## config.mk

```make
export PLATFORM = asap7
export DESIGN_NAME = truth_table_sweeper
export DESIGN_NICKNAME = d
export VERILOG_FILES = /design/src/rtl/truth_table_sweeper_pkg.sv /design/src/rtl/truth_table_sweeper_settle_timer.sv /design/src/rtl/truth_table_sweeper.sv
export SDC_FILE = /design/constraint.sdc
export NUM_CORES = 1
export LEC_CHECK = 0
export BUFFER_PORTS_ARGS = -buffer_cell BUFx2_ASAP7_75t_R
export CAP_MARGIN = 20
export CORE_UTILIZATION = 46
export CORNER = WC
export CTS_CLUSTER_SIZE = 25
export DETAILED_ROUTE_END_ITERATION = 16
export GPL_ROUTABILITY_DRIVEN = 0
export PLACE_DENSITY = 0.69
export SYNTH_ARGS = -nofsm -noshare
export SYNTH_HDL_FRONTEND = slang
export SYNTH_SLANG_ARGS = --single-unit
```

## constraint.sdc

```tcl
# times in ps, capacitances in fF
create_clock -name clk -period 505 [get_ports clk]
set_input_delay 75.75 -clock clk [delete_from_list [all_inputs] [get_ports clk]]
set_output_delay 75.75 -clock clk [all_outputs]
set_load 2 [all_outputs]
```

## src/rtl/truth_table_sweeper_pkg.sv

```systemverilog
// Shared definitions for the truth-table sweeper: FSM encoding, golden table and table geometry.
package truth_table_sweeper_pkg;

  typedef enum logic [1:0] {
    IDLE    = 2'd0,
    SETTLE  = 2'd1,
    CAPTURE = 2'd2,
    DONE    = 2'd3
  } state_t;

  localparam logic [15:0] DEFAULT_MASK = 16'hDF03;
  localparam int unsigned VEC_W       = 4;
  localparam int unsigned TABLE_DEPTH = 16;

endpackage

```

## src/rtl/truth_table_sweeper_settle_timer.sv

```systemverilog
// Loadable down-counter; reports zero and parks there until reloaded.
module settle_timer #(
  parameter int unsigned WIDTH = 1
) (
  input  logic             clk,
  input  logic             rst_n,
  input  logic             load,
  input  logic [WIDTH-1:0] load_val,
  output logic             zero
);

  logic [WIDTH-1:0] count;

  always_ff @(posedge clk) begin
    if (!rst_n) begin
      count <= '0;
    end else if (load) begin
      count <= load_val;
    end else if (count != '0) begin
      count <= count - WIDTH'(1);
    end
  end

  assign zero = (count == '0);

endmodule

```

## src/rtl/truth_table_sweeper.sv

```systemverilog
// Drives vectors 0..15 onto a 4-input datapath, samples F after a settle interval and
// compares the observed truth table against a golden minterm mask.
module truth_table_sweeper
  import truth_table_sweeper_pkg::*;
#(
  parameter int unsigned            SETTLE_CYCLES = 1,
  parameter logic [TABLE_DEPTH-1:0] EXPECTED_MASK = DEFAULT_MASK
) (
  input  logic                         clk,
  input  logic                         rst_n,
  input  logic                         start,
  input  logic                         abort,
  input  logic                         f_in,
  output logic [VEC_W-1:0]             vec_out,
  output logic                         busy,
  output logic                         done,
  output logic [TABLE_DEPTH-1:0]       table_out,
  output logic [$clog2(TABLE_DEPTH):0] mismatch_count,
  output logic [VEC_W-1:0]             first_fail,
  output logic                         first_fail_valid,
  output logic                         pass
);

  localparam int unsigned CNT_W = (SETTLE_CYCLES > 1) ? $clog2(SETTLE_CYCLES) : 1;
  localparam int unsigned MC_W  = $clog2(TABLE_DEPTH) + 1;
  localparam logic [CNT_W-1:0] RELOAD   = CNT_W'(SETTLE_CYCLES - 1);
  localparam logic [VEC_W-1:0] LAST_VEC = VEC_W'(TABLE_DEPTH - 1);

  state_t state, state_next;

  logic            timer_load;
  logic            timer_zero;
  logic            last_vec;
  logic            sample_miss;
  logic            clear_results;
  logic [MC_W-1:0] mismatch_next;

  settle_timer #(
    .WIDTH(CNT_W)
  ) u_settle_timer (
    .clk      (clk),
    .rst_n    (rst_n),
    .load     (timer_load),
    .load_val (RELOAD),
    .zero     (timer_zero)
  );

  assign busy          = (state == SETTLE) || (state == CAPTURE);
  assign done          = (state == DONE);
  assign last_vec      = (vec_out == LAST_VEC);
  assign sample_miss   = (f_in != EXPECTED_MASK[vec_out]);
  assign mismatch_next = mismatch_count + MC_W'(sample_miss);
  // start in IDLE wins over abort; abort only matters while a sweep is running
  assign clear_results = ((state == IDLE) && start) || (busy && abort);

  always_ff @(posedge clk) begin
    if (!rst_n) begin
      state <= IDLE;
    end else begin
      state <= state_next;
    end
  end

  always_comb begin
    state_next = state;
    timer_load = 1'b0;
    case (state)
      IDLE: begin
        if (start) begin
          state_next = SETTLE;
          timer_load = 1'b1;
        end
      end
      SETTLE: begin
        if (abort) begin
          state_next = IDLE;
        end else if (timer_zero) begin
          state_next = CAPTURE;
        end
      end
      CAPTURE: begin
        if (abort) begin
          state_next = IDLE;
        end else if (last_vec) begin
          state_next = DONE;
        end else begin
          state_next = SETTLE;
          timer_load = 1'b1;
        end
      end
      DONE:    state_next = IDLE;
      default: state_next = IDLE;
    endcase
  end

  always_ff @(posedge clk) begin
    if (!rst_n) begin
      vec_out          <= '0;
      table_out        <= '0;
      mismatch_count   <= '0;
      first_fail       <= '0;
      first_fail_valid <= 1'b0;
      pass             <= 1'b0;
    end else if (clear_results) begin
      vec_out          <= '0;
      table_out        <= '0;
      mismatch_count   <= '0;
      first_fail       <= '0;
      first_fail_valid <= 1'b0;
      pass             <= 1'b0;
    end else if (state == CAPTURE) begin
      table_out[vec_out] <= f_in;
      if (sample_miss) begin
        mismatch_count <= mismatch_next;
        if (!first_fail_valid) begin
          first_fail       <= vec_out;
          first_fail_valid <= 1'b1;
        end
      end
      if (last_vec) begin
        pass <= (mismatch_next == '0);
      end else begin
        vec_out <= vec_out + VEC_W'(1);
      end
    end
  end

endmodule
```

==> reports/summary.txt, run 1 <==
Starting Density - 48.4%
Detailed Route Iter0 Violations - 15
postcts setup bufs - 0
Mapped Area - 26.7 sq um
post-cts gate resize count - 0
row count - 27
FF-to-FF Start - state[0]
Max-Cap Viols - 0
Vias per Instance - 6.22
htree depth - 2
worst hold start - rst_n
crit path time final - 422 ps
combinational family with the most area after synthesis - simple AND/OR/NAND/NOR gates
vias - 1840
Post-Synthesis Cells - 217
LEAKAGE - 0.416 uW
CTS tree - done
total die area - 92.4 sq um
I/O Pins - 38
xor/xnor cell area share of the yosys netlist - 2.41%
Final Setup Violations - 0
syn nets - 222
DP HPWL - 329 um
total CTS buffers - 5
Die H - 9.61 um
RSZ-0062 raised after global routing - no
synthesized area per cell - 0.123 sq um
post-synthesis sequential area ratio - 38.3%
adder-cell share of the synthesized area - 0%
# DRC - 0
Critical Path Fanout Max - 10
largest area contributor in the netlist - DFFHQNx1
vias in the first global route - 1695
FFs w/ async S/R, synth - 0%
max_slew headroom - 49.5%
clk slew on worst S/H paths - 49 ps
wire per inst - 1.51 um
Arr. time, crit path - 478 ps
1st-pass router iterations - 3
crit path kind - flop to flop
Area contributors post-synth - DFFHQNx1, OAI21x1, AND3x1
Worst Setup SP - state[0]
Final Skew - 6.19 ps
commonest non-fill, non-tap cells in the layout - BUFx2, DFFHQNx1, INVx1, AND3x1, OR3x1
pwr dens - 3620 mW/mm^2
Max VDD drop - 895 uV
share of the synthesized area in the top cell type - 38.3%
Yosys reg bits - 35
most common cell after layout, fill and taps aside - BUFx2
Worst Hold Class - primary input to flop
Final nets - 246
Slew Limit Fails - 0
global-route wire length before repair - 735 um
Area Growth Syn to Fin - 11.4%
largest net degree at the start of global routing - 17
main flop type after synthesis - DFFHQNx1
share of layout cells above drive strength 1 - 33.9%
top achievable clock speed - 2370 MHz
All-Layer GR Usage - 6.27%
remaining antenna violation count - 0
post-synth cell types - 33
worst-case reg-to-reg path depth - 4
status - finished clean
GR Overflow Total - 0
WL final - 446 um
worst hold stages - 3
Worst-Margin Slew - 162 ps
Crit. End Element - flop
period utilisation layout - 83.6%
input/output buffers - 37
total negative slack - 0 ps
Ys Warns - 1
Fin Hold WS - 35.6 ps
CTS Sinks - 35
Worst-Skew Late Latency - 77 ps
crit path launch type - flop
post-synthesis simple-gate area fraction - 25.8%
Req. time, crit path - 560 ps
post-synthesis compound-gate area fraction - 18.3%
Final Hold Viols - 0
n_diodes - 0
hold_buf cts - 0
die width - 9.61 um
Longest Clk Path Bufs - 2
CTS root buffer - BUFx2
Core ar. - 55.1 sq um
critical path, stage by stage, from the launching register on:
cell and delay [ps]:
DFFHQNx1 153, INVx2 56, OR4x1 114, OA21x2 60, NOR2x1 15
logic make-up after synthesis:
group,after synthesis
flip-flops,35
XOR/XNOR,4
AO/OA/AOI/OAI,42
AND/OR/NAND/NOR,73
other,1
buffers and inverters,62
final timing paths:
| kind | slack (ps) | endpoint |
|---|---|---|
| setup / recovery | 83 | vec_out[3] |
| hold / removal | 36 | state[0] |
| setup reg to reg | 83 | vec_out[3] |
| hold reg to reg | 78 | first_fail_valid |
through the flow:
step           instance area (sq um)  setup slack [ps]  std cells  total power, uW  utilization, %
2_1_floorplan                   26.7               139        217             74.0               -
3_3_place_gp                    29.0              98.0        288             74.7            52.7
3_5_place_dp                    29.0              92.6        288             74.7            52.7
4_1_cts                         29.7              84.9        296              108            53.9
5_1_grt                         29.7              69.4        296              110            53.9
6_report                        29.7              82.8        296              108            53.9
final cells by class:
type,instances,area (sq um)
tie,1,0.0437
clock buffer,8,0.671
sequential,35,10.2
timing repair buffer,43,3.13
inverter,36,1.69
fill,296,25.4
multi-input combinational,119,12.4
tap,54,1.57
per-layer routing:
metal | vias up | global-route usage (%) | routed length [um] | part of all wire [%]
M7 | - | 0 | 0 | 0
M6 | 0 | 0 | 0 | 0
M5 | 0 | 2.43 | 18 | 4.0
M4 | 25 | 2.69 | 39 | 8.7
M3 | 94 | 11.3 | 200 | 45
M2 | 960 | 14.4 | 186 | 42
M1 | 761 | - | - | -
Yosys cell counts (2+ instances only):
library cell  number
OAI21x1           15
AND3x1            18
INVx2              3
OR5x1              6
INVx1             31
AO21x1             5
OR3x1             16
BUFx6f             3
AND2x2             2
OR4x1              5
BUFx3             12
NOR2x1             4
BUFx2             10
NAND2x1           15
DFFHQNx1          35
XOR2x2             2
OR2x2              2
AOI21x1            4
XNOR2x2            2
OA21x2             2
OA211x2           13
power by group:
| group | switching [uW] | leakage (uW) | total [uW] | internal (uW) |
|---|---|---|---|---|
| clock network | 20.6 | 0.00943 | 35.6 | 15.0 |
| registers | 0.680 | 0.0894 | 65.2 | 64.4 |
| logic | 4.04 | 0.317 | 6.75 | 2.39 |
state kept, by name, summed over array words and instances, names as in the netlist, named ones only:
| register | flops |
|---|---|
| pass | 1 |
| state | 2 |
| first_fail_valid | 1 |
| u_settle_timer.count | 1 |
| mismatch_count | 5 |
| vec_out | 4 |
| table_out | 16 |
| first_fail | 4 |
Note: power is estimated with default switching activity, not from simulation.
==> inputs of run 2 (changes only) <==
--- a/config.mk
+++ b/config.mk
@@ -5,6 +5,7 @@
 export SDC_FILE = /design/constraint.sdc
 export NUM_CORES = 1
 export LEC_CHECK = 0
+export ABC_AREA = 1
 export BUFFER_PORTS_ARGS = -buffer_cell BUFx2_ASAP7_75t_R
 export CAP_MARGIN = 20
 export CORE_UTILIZATION = 46
@@ -12,7 +13,7 @@
 export CTS_CLUSTER_SIZE = 25
 export DETAILED_ROUTE_END_ITERATION = 16
 export GPL_ROUTABILITY_DRIVEN = 0
-export PLACE_DENSITY = 0.69
+export PLACE_DENSITY = 0.71
 export SYNTH_ARGS = -nofsm -noshare
 export SYNTH_HDL_FRONTEND = slang
 export SYNTH_SLANG_ARGS = --single-unit
==> constraint.sdc (replaced) <==
# times in ps, capacitances in fF
create_clock -name clk -period 360 [get_ports clk]
set_input_delay 54 -clock clk [delete_from_list [all_inputs] [get_ports clk]]
set_output_delay 54 -clock clk [all_outputs]
set_load 2 [all_outputs]
==> run 2 against run 1 <==
  * The flow now finishes with violations (negative setup slack)
  * Via count increased by 19%
  * Setup slack got worse by 100 ps
  * Die area increased by 4.1%
  * Sequential power increased by 40%
  * Clock skew increased by 1.6 ps
  * Largest cell class unchanged
  * Register-to-register slack got worse by 98 ps
  * Critical path type is now flop to output pin
  * Synthesized cell count increased by 7.4%
  * Power increased by 57%
==> reports/summary.txt, run 2 <==
top achievable clock speed - 2620 MHz
row count - 28
crit path kind - flop to output pin
share of the synthesized area in the top cell type - 36.4%
WL final - 584 um
Final Hold Viols - 0
status - complete, but fails checks
Area contributors post-synth - DFFHQNx1, NAND2x1, AND3x1
Area Growth Syn to Fin - 30.3%
pwr dens - 4630 mW/mm^2
Die H - 9.81 um
Worst Setup SP - state[0]
post-synthesis sequential area ratio - 36.4%
main flop type after synthesis - DFFHQNx1
failing checks - negative setup slack
CTS root buffer - BUFx2
post-route cell area - 36.5 sq um
Detailed Route Iter0 Violations - 31
Worst-Skew Late Latency - 79 ps
Core ar. - 58.8 sq um
FF-to-FF Start - state[0]
total CTS buffers - 5
combinational power share - 12.9%
Slew Limit Fails - 0
share of layout cells above drive strength 1 - 46.7%
global-route wire length before repair - 880 um
Sw Pwr - 42.8 uW
worst hold start - abort
total die area - 96.2 sq um
CTS Sinks - 35
setup ws final - -21.1 ps
Req. time, crit path - 306 ps
Reg with most FFs - table_out
post-synth cell types - 27
Mapped Area - 28.0 sq um
Worst Hold Class - primary input to flop
hold_buf cts - 0
synth cell count leaders - DFFHQNx1, INVx1, NAND2x1
max reg flops - 16
CTS tree - done
period utilisation layout - 106%
power consumption - 169 uW
Max VDD drop - 1410 uV
max_slew headroom - 73.2%
largest net degree at the start of global routing - 14
Final nets - 310
remaining antenna violation count - 0
RSZ-0062 raised after global routing - yes
Final Util - 62.2%
Internal Power - 126 uW
placed instance area - 32.7 sq um
Ys Warns - 1
Sw Ratio - 25.3%
FFs w/ async S/R, synth - 0%
Final Setup Violations - 25
1st-pass router iterations - 4
I/O Pins - 38
input/output buffers - 37
LEAKAGE - 0.551 uW
GR Overflow Total - 0
Final Skew - 7.79 ps
Max-Cap Viols - 0
Longest Clk Path Bufs - 2
Worst-Margin Slew - 85.9 ps
Crit. End Element - output pin
clk slew on worst S/H paths - 51 ps
Arr. time, crit path - 327 ps
Starting Density - 47.7%
synthesized area per cell - 0.120 sq um
crit path launch type - flop
n_diodes - 0
largest area contributor in the netlist - DFFHQNx1
Yosys reg bits - 35
crit path time final - 381 ps
Clock power frac - 33.3%
Vias per Instance - 6.03
All-Layer GR Usage - 7.14%
most common cell after layout, fill and taps aside - BUFx2
Post-Synthesis Cells - 233
wire per inst - 1.61 um
commonest non-fill, non-tap cells in the layout - BUFx2, DFFHQNx1, INVx1, NAND2x1, AND3x1
die width - 9.81 um
vias - 2182
Critical Path Fanout Max - 2
total negative slack - -266 ps
registers with the most flip-flops - table_out (16), mismatch_count (5)
syn nets - 238
# DRC - 0
htree depth - 2
Sequential Power Share - 53.9%
vias in the first global route - 1968
DP HPWL - 391 um
[run 2: cell families after synthesis]
kind of cell | synth area share (%)
AO/OA/AOI/OAI | 19.9
XOR/XNOR | 2.29
buffers and inverters | 14.1
flip-flops | 36.4
other | 0.156
AND/OR/NAND/NOR | 27.1
[run 2: worst paths after layout]
check | depth (start not counted) | slack, ps | endpoint
worst min register to register | 3 | 97 | table_out[11]
worst min-delay path | 3 | 14 | state[1]
worst max-delay path | 5 | -21 | busy
worst max register to register | 6 | -15 | table_out[5]
[run 2: repair_timing]
| action | in CTS | in global routing |
|---|---|---|
| cloned | 1 | 1 |
| hold endpoints to repair | 0 | 0 |
| gates resized for setup | 11 | 27 |
| pin swaps | 7 | 16 |
| endpoints found under the setup margin | 27 | 25 |
| setup buffers | 2 | 15 |
[run 2: cell type report]
| cell class | count | area (sq um) |
|---|---|---|
| Clock buffer | 7 | 0.685 |
| Clock inverter | 1 | 0.0729 |
| Fill cell | 320 | 22.2 |
| Inverter | 40 | 1.88 |
| Multi-Input combinational cell | 138 | 14.9 |
| Sequential cell | 35 | 10.2 |
| Tap cell | 56 | 1.63 |
| Tie cell | 1 | 0.0437 |
| Timing Repair Buffer | 84 | 7.07 |
[run 2: stage by stage]
step,setup slack (ps),hold slack (ps),instances
after floorplan,-30.2,58.1,233
after global placement,-0.388,95.7,335
after detailed placement,-3.51,95.4,335
after CTS,-22.2,11.8,346
after global routing,-31.3,12.2,362
final,-21.1,13.6,362
[run 2: critical path, cell delays in order, from the launching register on]
cell and delay (ps):
DFFHQNx1 111, BUFx6f 42, NAND2x2 21, NAND2x2 20, BUFx3 30, BUFx6f 25
[run 2: layer usage]
metal / up-vias / wire length [um] / track usage [%]
M7: - / 0 / 0
M6: 0 / 0 / 0
M5: 0 / 17 / 2.62
M4: 24 / 51 / 2.64
M3: 110 / 280 / 13.7
M2: 1163 / 234 / 15.8
M1: 885 / - / -
[run 2: power by group through the flow]
stage / clock (uW) / combinational, uW / sequential [uW]
3_5_place_dp: 0 / 14.8 / 95.2
3_3_place_gp: 0 / 14.7 / 95.2
4_1_cts: 56.8 / 17.0 / 91.2
6_report: 56.3 / 21.8 / 91.1
5_1_grt: 59.3 / 22.5 / 91.2
2_1_floorplan: 0 / 11.2 / 95.3
